`src/rtl/multicycle_ctrl_fsm_pkg.sv`:
```
// Shared encodings for the multi-cycle control sequencer and its ALU decoder.
// Latency: n/a (constants, types and one pure helper function).
// Backpressure: n/a.
package multicycle_ctrl_fsm_pkg;

  typedef enum logic [3:0] {
    S_FETCH    = 4'd0,
    S_DECODE   = 4'd1,
    S_MEMADR   = 4'd2,
    S_MEMREAD  = 4'd3,
    S_MEMWB    = 4'd4,
    S_MEMWRITE = 4'd5,
    S_EXECR    = 4'd6,
    S_EXECI    = 4'd7,
    S_ALUWB    = 4'd8,
    S_BEQ      = 4'd9,
    S_JAL      = 4'd10,
    S_TRAP     = 4'd11
  } state_e;

  typedef enum logic [1:0] {
    ALUOP_ADD   = 2'b00,
    ALUOP_SUB   = 2'b01,
    ALUOP_FUNC  = 2'b10,
    ALUOP_PASSB = 2'b11
  } aluop_e;

  localparam logic [2:0] ALU_ADD   = 3'b000;
  localparam logic [2:0] ALU_SUB   = 3'b001;
  localparam logic [2:0] ALU_AND   = 3'b010;
  localparam logic [2:0] ALU_OR    = 3'b011;
  localparam logic [2:0] ALU_PASSB = 3'b100;
  localparam logic [2:0] ALU_SLT   = 3'b101;
  localparam logic [2:0] ALU_XOR   = 3'b110;
  localparam logic [2:0] ALU_SRL   = 3'b111;

  localparam logic [6:0] OP_LOAD   = 7'b0000011;
  localparam logic [6:0] OP_STORE  = 7'b0100011;
  localparam logic [6:0] OP_RTYPE  = 7'b0110011;
  localparam logic [6:0] OP_ITYPE  = 7'b0010011;
  localparam logic [6:0] OP_LUI    = 7'b0110111;
  localparam logic [6:0] OP_BRANCH = 7'b1100011;
  localparam logic [6:0] OP_JAL    = 7'b1101111;

  localparam logic [1:0] RES_ALUOUT = 2'b00;
  localparam logic [1:0] RES_RDATA  = 2'b01;
  localparam logic [1:0] RES_ALU    = 2'b10;

  localparam logic [1:0] SRCA_PC    = 2'b00;
  localparam logic [1:0] SRCA_OLDPC = 2'b01;
  localparam logic [1:0] SRCA_RS1   = 2'b10;

  localparam logic [1:0] SRCB_RS2   = 2'b00;
  localparam logic [1:0] SRCB_IMM   = 2'b01;
  localparam logic [1:0] SRCB_FOUR  = 2'b10;

  // Store width strobe from func3: sb/sh/sw -> 01/10/11, anything else none.
  function automatic logic [1:0] store_width(input logic [2:0] func3);
    case (func3)
      3'b000:  store_width = 2'b01;
      3'b001:  store_width = 2'b10;
      3'b010:  store_width = 2'b11;
      default: store_width = 2'b00;
    endcase
  endfunction

endpackage

```
`src/rtl/multicycle_ctrl_fsm_alu_decoder.sv`:
```
// ALU control decode from ALUOp class plus instruction function fields.
// Latency: purely combinational.
// Backpressure: none.
// Ports: alu_op (class), func3, op5 (opcode[5]), func7_5 -> alu_control.
module multicycle_ctrl_fsm_alu_decoder
  import multicycle_ctrl_fsm_pkg::*;
(
  input  aluop_e     alu_op,
  input  logic [2:0] func3,
  input  logic       op5,
  input  logic       func7_5,
  output logic [2:0] alu_control
);

  always_comb begin
    alu_control = ALU_ADD;
    case (alu_op)
      ALUOP_ADD:   alu_control = ALU_ADD;
      ALUOP_SUB:   alu_control = ALU_SUB;
      ALUOP_PASSB: alu_control = ALU_PASSB;
      ALUOP_FUNC: begin
        case (func3)
          // Only R-type (op5=1) uses func7_5 as the sub selector; addi never subtracts.
          3'b000:  alu_control = (op5 && func7_5) ? ALU_SUB : ALU_ADD;
          3'b010:  alu_control = ALU_SLT;
          3'b100:  alu_control = ALU_XOR;
          3'b101:  alu_control = ALU_SRL;
          3'b110:  alu_control = ALU_OR;
          3'b111:  alu_control = ALU_AND;
          default: alu_control = ALU_ADD;
        endcase
      end
      default: alu_control = ALU_ADD;
    endcase
  end

endmodule

```
`src/rtl/multicycle_ctrl_fsm.sv`:
```
// Multi-cycle core sequencer: steps fetch/decode/execute/writeback and drives all datapath selects/strobes.
// Latency: 3 (branch) to 5 (load) cycles per instruction with memory ready every cycle.
// Backpressure: FETCH, MEMREAD and MEMWRITE hold with all outputs stable until mem_ready.
// Ports: clk/rst; opcode/func3/func7_5/zero/mem_ready in; mem_req, adr_src, mem_write, ir_write,
//        pc_write, reg_write, result_src, alu_src_a/b, alu_control, instr_retired, illegal, state_o out.
module multicycle_ctrl_fsm
  import multicycle_ctrl_fsm_pkg::*;
#(
  parameter logic [3:0] RESET_STATE = 4'd0
) (
  input  logic       clk,
  input  logic       rst,
  input  logic [6:0] opcode,
  input  logic [2:0] func3,
  input  logic       func7_5,
  input  logic       zero,
  input  logic       mem_ready,
  output logic       mem_req,
  output logic       adr_src,
  output logic [1:0] mem_write,
  output logic       ir_write,
  output logic       pc_write,
  output logic       reg_write,
  output logic [1:0] result_src,
  output logic [1:0] alu_src_a,
  output logic [1:0] alu_src_b,
  output logic [2:0] alu_control,
  output logic       instr_retired,
  output logic       illegal,
  output logic [3:0] state_o
);

  state_e state_q, state_d;
  aluop_e alu_op;

  always_ff @(posedge clk or posedge rst) begin
    if (rst) state_q <= state_e'(RESET_STATE);
    else     state_q <= state_d;
  end

  always_comb begin
    state_d = state_q;
    case (state_q)
      S_FETCH:  if (mem_ready) state_d = S_DECODE;
      S_DECODE: begin
        case (opcode)
          OP_LOAD:           state_d = S_MEMADR;
          OP_STORE:          state_d = (func3 > 3'b010) ? S_TRAP : S_MEMADR;
          OP_RTYPE:          state_d = S_EXECR;
          OP_ITYPE, OP_LUI:  state_d = S_EXECI;
          OP_BRANCH:         state_d = S_BEQ;
          OP_JAL:            state_d = S_JAL;
          default:           state_d = S_TRAP;
        endcase
      end
      S_MEMADR:   state_d = (opcode == OP_STORE) ? S_MEMWRITE : S_MEMREAD;
      S_MEMREAD:  if (mem_ready) state_d = S_MEMWB;
      S_MEMWB:    state_d = S_FETCH;
      S_MEMWRITE: if (mem_ready) state_d = S_FETCH;
      S_EXECR:    state_d = S_ALUWB;
      S_EXECI:    state_d = S_ALUWB;
      S_ALUWB:    state_d = S_FETCH;
      S_BEQ:      state_d = S_FETCH;
      S_JAL:      state_d = S_ALUWB;
      S_TRAP:     state_d = S_TRAP;
      default:    state_d = S_TRAP;
    endcase
  end

  always_comb begin
    mem_req       = 1'b0;
    adr_src       = 1'b0;
    mem_write     = 2'b00;
    ir_write      = 1'b0;
    pc_write      = 1'b0;
    reg_write     = 1'b0;
    result_src    = RES_ALUOUT;
    alu_src_a     = SRCA_PC;
    alu_src_b     = SRCB_RS2;
    alu_op        = ALUOP_ADD;
    instr_retired = 1'b0;
    illegal       = 1'b0;
    case (state_q)
      S_FETCH: begin
        mem_req    = 1'b1;
        alu_src_b  = SRCB_FOUR;
        result_src = RES_ALU;
        ir_write   = mem_ready;
        pc_write   = mem_ready;
      end
      S_DECODE: begin
        // Precompute branch/jal target into ALUOut while decode resolves.
        alu_src_a = SRCA_OLDPC;
        alu_src_b = SRCB_IMM;
      end
      S_MEMADR: begin
        alu_src_a = SRCA_RS1;
        alu_src_b = SRCB_IMM;
      end
      S_MEMREAD: begin
        mem_req = 1'b1;
        adr_src = 1'b1;
      end
      S_MEMWB: begin
        result_src    = RES_RDATA;
        reg_write     = 1'b1;
        instr_retired = 1'b1;
      end
      S_MEMWRITE: begin
        mem_req       = 1'b1;
        adr_src       = 1'b1;
        mem_write     = store_width(func3);
        instr_retired = mem_ready;
      end
      S_EXECR: begin
        alu_src_a = SRCA_RS1;
        alu_op    = ALUOP_FUNC;
      end
      S_EXECI: begin
        alu_src_a = SRCA_RS1;
        alu_src_b = SRCB_IMM;
        alu_op    = (opcode == OP_LUI) ? ALUOP_PASSB : ALUOP_FUNC;
      end
      S_ALUWB: begin
        reg_write     = 1'b1;
        instr_retired = 1'b1;
      end
      S_BEQ: begin
        alu_src_a     = SRCA_RS1;
        alu_op        = ALUOP_SUB;
        // func3[0] flips beq into bne.
        pc_write      = zero ^ func3[0];
        instr_retired = 1'b1;
      end
      S_JAL: begin
        // ALU forms OldPC+4 for rd while PC loads the target held in ALUOut.
        alu_src_a = SRCA_OLDPC;
        alu_src_b = SRCB_FOUR;
        pc_write  = 1'b1;
      end
      S_TRAP:  illegal = 1'b1;
      default: illegal = 1'b1;
    endcase
    // Reset holds state at FETCH; keep its mem_ready-qualified strobes quiet too.
    if (rst) begin
      mem_req       = 1'b0;
      mem_write     = 2'b00;
      ir_write      = 1'b0;
      pc_write      = 1'b0;
      reg_write     = 1'b0;
      instr_retired = 1'b0;
    end
  end

  multicycle_ctrl_fsm_alu_decoder u_alu_dec (
    .alu_op      (alu_op),
    .func3       (func3),
    .op5         (opcode[5]),
    .func7_5     (func7_5),
    .alu_control (alu_control)
  );

  assign state_o = state_q;

endmodule

```
`config.mk`:
```
export PLATFORM = ihp-sg13g2
export DESIGN_NAME = multicycle_ctrl_fsm
export DESIGN_NICKNAME = d
export VERILOG_FILES = /design/src/rtl/multicycle_ctrl_fsm_pkg.sv /design/src/rtl/multicycle_ctrl_fsm_alu_decoder.sv /design/src/rtl/multicycle_ctrl_fsm.sv
export SDC_FILE = /design/constraint.sdc
export NUM_CORES = 1
export LEC_CHECK = 0
export BUFFER_PORTS_ARGS = -buffer_cell sg13g2_buf_2
export CAP_MARGIN = 20
export CORE_AREA = 30 30 93 96
export CTS_BUF_LIST = sg13g2_buf_4 sg13g2_buf_8
export DETAILED_ROUTE_END_ITERATION = 10
export DIE_AREA = 0 0 123 126
export MAX_ROUTING_LAYER = Metal4
export PLACE_DENSITY = 0.54
export SKIP_CTS_REPAIR_TIMING = 1
export SLEW_MARGIN = 10
export SYNTH_ARGS = -nofsm -noshare
export SYNTH_HDL_FRONTEND = slang
export SYNTH_SLANG_ARGS = --single-unit
```
`constraint.sdc`:
```
create_clock -name clk -period 1.5 [get_ports clk]
set_clock_uncertainty 0.05 [all_clocks]
set_input_delay 0.075 -clock clk [delete_from_list [all_inputs] [get_ports clk]]
set_output_delay 0.075 -clock clk [all_outputs]
set_load 0.05 [all_outputs]
```
# ---- Word level (Yosys, flattened, before mapping)
# Cells that the tools add are included.
dict set report totals {
  ff_bits 4
  in_bits 15
  out_inout_bits 22
  wordCells 78
}
dict set report op_classes {
  n_lt_le_gt_ge 1
  n_eq_ne 29
  n_mux 30
  bitwise 1
  n_reduce_logical 16
}
# op n
set op_table {}
lappend op_table {{4-bit case mux with 7 select lines} 1}
lappend op_table {{4-bit case mux with 6 select lines} 1}
lappend op_table {{7-bit by 6-bit equality test with 1-bit output, second input constant} 3}
lappend op_table {{3-bit case mux with 6 select lines} 1}
lappend op_table {{4-bit by 3-bit equality test with 1-bit output, second input constant} 4}
lappend op_table {{4-bit 2-to-1 mux} 4}
lappend op_table {{7-bit equality test, second input constant} 2}
lappend op_table {{3-bit equality test, second input constant} 4}
lappend op_table {{4-bit equality test, second input constant} 3}
lappend op_table {{1-bit 2-to-1 mux} 12}
lappend op_table {{2-bit case mux with 2 select lines} 3}
lappend op_table {{2-bit case mux with 3 select lines} 2}
lappend op_table {{3-bit case mux with 4 select lines} 1}
lappend op_table {{3-bit OR reduction} 4}
lappend op_table {{11-bit OR reduction} 1}
lappend op_table {{2-bit OR reduction} 5}
lappend op_table {{4-bit by 2-bit equality test with 1-bit output, second input constant} 2}
lappend op_table {{7-bit by 2-bit equality test with 1-bit output, second input constant} 1}
lappend op_table {{7-bit by 5-bit equality test with 1-bit output, second input constant} 1}
lappend op_table {{2-bit != test, second input constant} 3}
lappend op_table {{2-bit equality test, second input constant} 2}
lappend op_table {{4-bit by 1-bit equality test with 1-bit output, second input constant} 1}
lappend op_table {{4-bit zero test} 1}
lappend op_table {{2-bit 2-to-1 mux} 2}
lappend op_table {{13 further kinds} 13}

# ---- Logic depth before layout (Yosys ltp)
# Gate-level depths: netlist (run 1).
dict set report logic_depth {
  depth_word 5
  depth_mapped 6
  depth_no_buf 5
}

# ---- Modules after synthesis
# A second synthesis (run 1) with hierarchy kept.
dict set report unflattened {
  cells_unflattened 122
  area_unflattened_um2 1360.8
}
# module instances cells_each area_per_inst_um2 seq_area_each_um2
set by_module_without_submodules {}
lappend by_module_without_submodules {multicycle_ctrl_fsm 1 109 1228.3 196.0}
lappend by_module_without_submodules {multicycle_ctrl_fsm_alu_decoder 1 13 132.5 0.0}

# ---- Least setup slack after synthesis (run 1)
# No wires, ideal clock.
dict set report synth_timing {
  kind {register -> output}
  from {register state_q[2], in the netlist state_o[2]}
  to {output port reg_write}
  arrival_ns 1.381
  t_required_ns 1.375
  slack_ns -0.006
  stages_incl_launch_ff 6
  path_buffers 1
  cell_sequence {dfrbpq_1 > inv_1 > buf_1 > nor2_1 > nor2_1 > nor4_1}
}
dict set report synth_via {
  elab_chain_cells 4
  word_cells_on_any_way 5
  classes_between {2 x eq/ne; 2 x mux; 1 x reduce/logical}
}
# element line_no
set synth_lines {}
lappend synth_lines {{start: declaration} multicycle_ctrl_fsm.sv:33} ;# state_e state_q, state_d;
lappend synth_lines {{start signal: assignment} multicycle_ctrl_fsm.sv:37} ;# if (rst) state_q <= state_e'(RESET_STATE);
lappend synth_lines {{start signal: assignment} multicycle_ctrl_fsm.sv:38} ;# else state_q <= state_d;
lappend synth_lines {{4-bit equality test / 4-bit by 3-bit equality test with 1-bit output (equally long branches)} multicycle_ctrl_fsm.sv:83} ;# case (state_q)
lappend synth_lines {{2-bit OR reduction (no line) *} n/a}
lappend synth_lines {{1-bit 2-to-1 mux *} multicycle_ctrl_fsm.sv:83}
lappend synth_lines {{1-bit 2-to-1 mux *} multicycle_ctrl_fsm.sv:145} ;# if (rst) begin
lappend synth_lines {{end: declaration} multicycle_ctrl_fsm.sv:23} ;# output logic reg_write,
# Mark *: on every way between the ends. The rest lies on a longest branch, timed or not.

# ---- Worst setup path after layout (run 1)
dict set report layout_timing {
  from {register state_q[2], in the netlist state_o[2]}
  to {output port alu_control[0]}
}
dict set report layout_via {
  elab_chain_cells 4
  word_cells_on_any_way 9
  classes_between {6 x eq/ne; 2 x mux; 1 x reduce/logical}
}
# element line_no
set layout_lines {}
lappend layout_lines {{4-bit equality test / 4-bit by 3-bit equality test with 1-bit output (equally long branches)} multicycle_ctrl_fsm.sv:83}
lappend layout_lines {{2-bit case mux with 3 select lines *} multicycle_ctrl_fsm.sv:83}
lappend layout_lines {{2-bit equality test (tied with other cells)} multicycle_ctrl_fsm_alu_decoder.sv:17} ;# case (alu_op)
lappend layout_lines {{3-bit case mux with 4 select lines *} multicycle_ctrl_fsm_alu_decoder.sv:17}
lappend layout_lines {{end: declaration} multicycle_ctrl_fsm.sv:27} ;# output logic [2:0] alu_control,
# Marked as above.

==> flow_metrics.env, run 1 <==
export IMPL_min_period_over_period=0.867
export IMPL_avgSynthCellArea_sq_um=10.7
export IMPL_cp_top_family="simple AND/OR/NAND/NOR gates"
export IMPL_vias=984
export IMPL_insertedDiodeCount=0
export IMPL_area_delta_synth_final_pct=30.9
export IMPL_grt_usage=0.0505
export IMPL_hold_ws_ns=0.178
export IMPL_die_h_um=126
export IMPL_max_freq_ghz=0.769
export IMPL_critPathMaxFanout=8
export IMPL_postRouteAntennaNets=0
export IMPL_layout_drive_gt1_share=0.250
export IMPL_start_util=0.330
export IMPL_synth_flop_cell="dfrbpq_1"
export IMPL_ys_ff_latch=4
export IMPL_wl_per_cell_um=25.4
export IMPL_crit_chain="inv_1, nor2_1, nand2_1, or2_1, o21ai_1, buf_2"
export IMPL_largest_register_ffs=4
export IMPL_tap_cells=0
export IMPL_stdcell_count=168
export IMPL_synthMuxAreaShare=0.0137
export IMPL_endpoint_kind="output pin"
export IMPL_power_mw=1.63
export IMPL_antenna_found_initial=0
export IMPL_seq_area_frac_synth=0.148
export IMPL_cts_root_buf="buf_4"
export IMPL_hold_viol_final=0
export IMPL_place_congestion=0.641
export IMPL_dr_wl_metal4_um=61
export IMPL_slowest_stage="dfrbpq_1"
export IMPL_cp_required_ns=1.37
export IMPL_clk_latency_ns=0.15
export IMPL_finalMaxSlewViolations=0
export IMPL_syn_num_nets=139
export IMPL_via_per_inst=5.86
export IMPL_arrival_ns=1.18
export IMPL_start_kind="flip-flop"
export IMPL_drt_pass1_iter_count=4
export IMPL_maxSlewHeadroom=0.924
export IMPL_finalSetupViolations=0
export IMPL_dieArea_sq_um=15500
export IMPL_fin_nets=185
export IMPL_wl_metal3_mm=1.81
export IMPL_period_needed_ns=1.30
export IMPL_clk_pin_slew_ns=0.03
export IMPL_maxCapViolations=0
export IMPL_critPathMaxStageDelay_ns=0.24
export IMPL_hold_class="input pin to flip-flop"
export IMPL_num_rows=17
export IMPL_rsz0062_at_grt="false"
export IMPL_vdd_drop_max_uv=4780
export IMPL_fp_dieW_um=123
export IMPL_status="finished, final reports clean"
export IMPL_worst_pin_slew_ns=0.191
export IMPL_wl_mm=4.27
export IMPL_synthCells=124
export IMPL_path_buf_inv=2
export IMPL_fill_cells=300
export IMPL_dp_cells=165
export IMPL_p_per_area_nw_per_um2=941
export IMPL_core_area_sq_um=4010
export IMPL_ios=37
export IMPL_synth_compound_area_frac=0.217
export IMPL_h_tree_depth=1
export IMPL_drt_iter0_markers=53
export IMPL_synth_comb_area_leader="simple AND/OR/NAND/NOR gates"
export IMPL_synth_distinct_cells=27
export IMPL_cts_sinks=4
export IMPL_synth_warnings=1
export IMPL_tns_ns=0
export IMPL_drc_errors=0
export IMPL_cts_buffers=3
export IMPL_synth_simple_area_share=0.503
export IMPL_grt_pass1_wl_mm=6.40
export IMPL_worst_setup_path_type="flip-flop to output pin"
export IMPL_p_leak_nw=142
export IMPL_cts_tree="built"
export IMPL_grt_ovfl_total=0
export IMPL_grt_max_degree=9
export IMPL_syn_cell_area_sq_um=1320
export IMPL_hpwl_mm=3.61
export IMPL_grt_pass1_vias=1017
export IMPL_port_buffers=36
export IMPL_r2r_slack_ns=0.35
export IMPL_drv_fanout=0
export IMPL_clockBufferDepth=2
export IMPL_wl_metal2_mm=2.40
export IMPL_synth_xor_xnor_area_share=0.0329
-- synthesized netlist by cell type (4+ instances only) --
cell | instances | area share
a21o_1 | 5 | 0.048
a21oi_1 | 7 | 0.048
and4_1 | 4 | 0.044
buf_2 | 5 | 0.034
dfrbpq_1 | 4 | 0.15
inv_1 | 7 | 0.029
nand2_1 | 6 | 0.033
nand2b_1 | 9 | 0.062
nand3_1 | 6 | 0.041
nor2_1 | 18 | 0.099
nor2b_1 | 4 | 0.027
nor3_1 | 8 | 0.055
o21ai_1 | 12 | 0.082
or2_1 | 4 | 0.027
-- logic make-up after synthesis --
logic type / count (synthesis)
and+or+nand+nor: 72
xor gates and xnor gates: 3
AOI/OAI and AO/OA: 28
buffers and inverters: 16
DFF: 4
muxes: 1
-- area by class of cell --
| type | count | area [sq um] | share of cell area |
|---|---|---|---|
| repair buffers | 49 | 421 | 0.243 |
| clock buffers | 3 | 43.5 | 0.0252 |
| multi-input cells | 104 | 1030 | 0.592 |
| inverters | 8 | 45.4 | 0.0262 |
| flip-flops and latches | 4 | 196 | 0.113 |
-- per-stage QoR --
step,setup WS (ns),area [sq um],utilization
floorplan,0.0967,1330,-
global placement,0.401,1690,0.421
detailed placement,0.375,1690,0.421
CTS,0.202,1730,0.432
global route,0.0461,1730,0.432
finish,0.199,1730,0.432
-- per-layer routing --
| metal | global-route usage | vias up | share of wire |
|---|---|---|---|
| Metal5 | - | - | 0 |
| Metal1 | - | 526 | - |
| Metal2 | 0.0983 | 445 | 0.56 |
| Metal4 | 0 | 0 | 0.014 |
| Metal3 | 0.0525 | 13 | 0.42 |
-- report_power, final --
| group | switching, mW | internal, mW | total [mW] |
|---|---|---|---|
| registers | 0.0516 | 0.224 | 0.275 |
| clock network | 0.0292 | 0.0725 | 0.102 |
| logic | 0.843 | 0.408 | 1.25 |
-- cell usage in the layout (no fill, tap or decap), types with 2 or more instances in the layout --
cell type,instances
a21oi_1,7
nor4_2,2
buf_1,13
nor3_1,8
nor2_1,18
or2_1,4
nand4_1,3
nor2b_1,4
nand3_1,6
buf_2,36
nand3b_1,2
and4_1,4
dfrbpq_1,4
and2_1,3
buf_4,3
a221oi_1,2
nand2b_1,9
a22oi_1,2
a21o_1,5
inv_1,7
xnor2_1,2
o21ai_1,12
nand2_1,6
nor4_1,2
-- worst min-delay path, stage by stage --
cell,delay (ns)
buf_2,0.06
nand2_1,0.05
a221oi_1,0.07
a221oi_1,0.09
-- worst paths after layout --
| kind | from | endpoint | cells past startpoint |
|---|---|---|---|
| worst max-delay path | state_o[2] | alu_control[0] | 6 |
| worst min-delay path | opcode[1] | state_o[0] | 4 |
| worst max register to register | state_o[2] | state_o[2] | 6 |
| worst min register to register | state_o[2] | state_o[1] | 3 |
| max in group asynchronous | rst | state_o[0] | 2 |
| min in group asynchronous | rst | state_o[3] | 2 |
No activity file was read; power rests on OpenSTA's default activity.
==> run 2, diff against run 1 <==
Clock period 1.5 ns to 1.2 ns, I/O delays scaled along.
==> run 2 against run 1 <==
  * Register-to-register slack worse by 0.20 ns
  * Clock power up 24%
  * Worst hold slack worse by 0.022 ns
  * Clock-buffer cell count did not move
  * Design area rose by 5.9%
  * Power is 32% higher
  * Critical path type unchanged
==> flow_metrics.env, run 2 (synthesized netlist as in run 1, its figures left out) <==
export IMPL_status="finished, final reports clean"
export IMPL_dieArea_sq_um=15500
export IMPL_hold_viol_final=0
export IMPL_min_period_over_period=0.936
export IMPL_fp_dieW_um=123
export IMPL_grt_max_degree=9
export IMPL_power_mw=2.15
export IMPL_arrival_ns=1.01
export IMPL_die_h_um=126
export IMPL_critPathMaxFanout=6
export IMPL_vdd_drop_max_uv=10300
export IMPL_cp_required_ns=1.09
export IMPL_via_per_inst=5.71
export IMPL_drt_pass1_iter_count=4
export IMPL_stdcell_area_sq_um=1830
export IMPL_post_route_util=0.457
export IMPL_rsz0062_at_grt="false"
export IMPL_antenna_found_initial=0
export IMPL_largest_register_ffs=4
export IMPL_cts_sinks=4
export IMPL_final_common_cell="buf_2"
export IMPL_p_leak_nw=142
export IMPL_clk_pin_slew_ns=0.02
export IMPL_worst_setup_path_type="flip-flop to output pin"
export IMPL_drv_fanout=0
export IMPL_clockBufferDepth=2
export IMPL_grt_ovfl_total=0
export IMPL_drt_iter0_markers=24
export IMPL_grt_pass1_wl_mm=6.51
export IMPL_layout_drive_gt1_share=0.363
export IMPL_endpoint="mem_write[1]"
export IMPL_cts_tree="built"
export IMPL_port_buffers=36
export IMPL_r2r_slack_ns=0.15
export IMPL_hpwl_mm=3.66
export IMPL_clk_latency_ns=0.15
export IMPL_maxSlewHeadroom=0.931
export IMPL_crit_start="state_o[0]"
export IMPL_r2r_cells=5
export IMPL_fill_cells=278
export IMPL_fin_nets=188
export IMPL_tap_cells=0
export IMPL_rr_endpoint="state_o[2]"
export IMPL_p_per_area_nw_per_um2=1170
export IMPL_drc_errors=0
export IMPL_core_area_sq_um=4010
export IMPL_finalMaxSlewViolations=0
export IMPL_vias=976
export IMPL_period_needed_ns=1.12
export IMPL_worst_pin_slew_ns=0.174
export IMPL_h_tree_depth=1
export IMPL_grt_usage=0.0514
export IMPL_finalSetupViolations=0
export IMPL_layout_common_cells="buf_2 (41), nor2_1 (15), o21ai_1 (12)"
export IMPL_placed_cell_area_sq_um=1740
export IMPL_r2r_start="state_o[1]"
export IMPL_endpoint_kind="output pin"
export IMPL_cts_root_buf="buf_4"
export IMPL_post_place_ws_ns=0.139
export IMPL_num_rows=17
export IMPL_hold_class="input pin to flip-flop"
export IMPL_area_delta_synth_final_pct=38.5
export IMPL_grt_pass1_vias=1037
export IMPL_setup_ws_ns=0.0769
export IMPL_cts_buffers=3
export IMPL_max_freq_ghz=0.890
export IMPL_ios=37
export IMPL_start_util=0.330
export IMPL_start_kind="flip-flop"
export IMPL_wl_mm=4.26
export IMPL_insertedDiodeCount=0
export IMPL_place_congestion=0.665
export IMPL_maxCapViolations=0
export IMPL_wl_per_cell_um=24.9
export IMPL_postRouteAntennaNets=0
## run 2: layer usage
layer / share of wire / vias to the layer above / GRT usage / wire length, um
Metal1: - / 531 / - / -
Metal3: 0.43 / 7 / 0.0545 / 1810
Metal2: 0.56 / 438 / 0.0986 / 2410
Metal5: 0 / - / - / 0
Metal4: 0.0094 / 0 / 0 / 40
## run 2: where the power goes
part / switching, mW / total, mW / internal, mW
logic: 1.08 / 1.66 / 0.583
registers: 0.0678 / 0.360 / 0.292
clock network: 0.0349 / 0.126 / 0.0906
total: 1.18 / 2.15 / 0.966
## run 2: critical path: stages, from the launching register on
cell and delay (ns):
dfrbpq_2 0.21, buf_2 0.12, buf_2 0.12, nand4_1 0.11, buf_2 0.12, nor2_2 0.04, buf_2 0.15
## run 2: how the worst min path moves through the flow
stage | from | to | slack [ns] | cells after the start
global placement | opcode[3] | state_o[0] | 0.32 | 3
CTS | opcode[3] | state_o[0] | 0.16 | 3
finish | opcode[3] | state_o[0] | 0.16 | 3
detailed placement | opcode[3] | state_o[0] | 0.32 | 3
global route | opcode[3] | state_o[0] | 0.17 | 3
floorplan | func3[0] | mem_write[0] | 0.14 | 1
## run 2: final cells by class
type,instances,area (sq um),area share
multi-input cells,104,1070,0.583
clock buffers,3,43.5,0.0238
repair buffers,52,466,0.254
inverters,8,50.8,0.0277
flip-flops and latches,4,203,0.111
## run 2: metrics by stage
step | instances | TNS [ns] | hold slack (ns)
after floorplan | 124 | -0.147 | 0.140
after global placement | 167 | 0 | 0.323
after detailed placement | 167 | 0 | 0.317
after CTS | 170 | -0.0624 | 0.159
after global routing | 171 | 0 | 0.169
final | 171 | 0 | 0.157
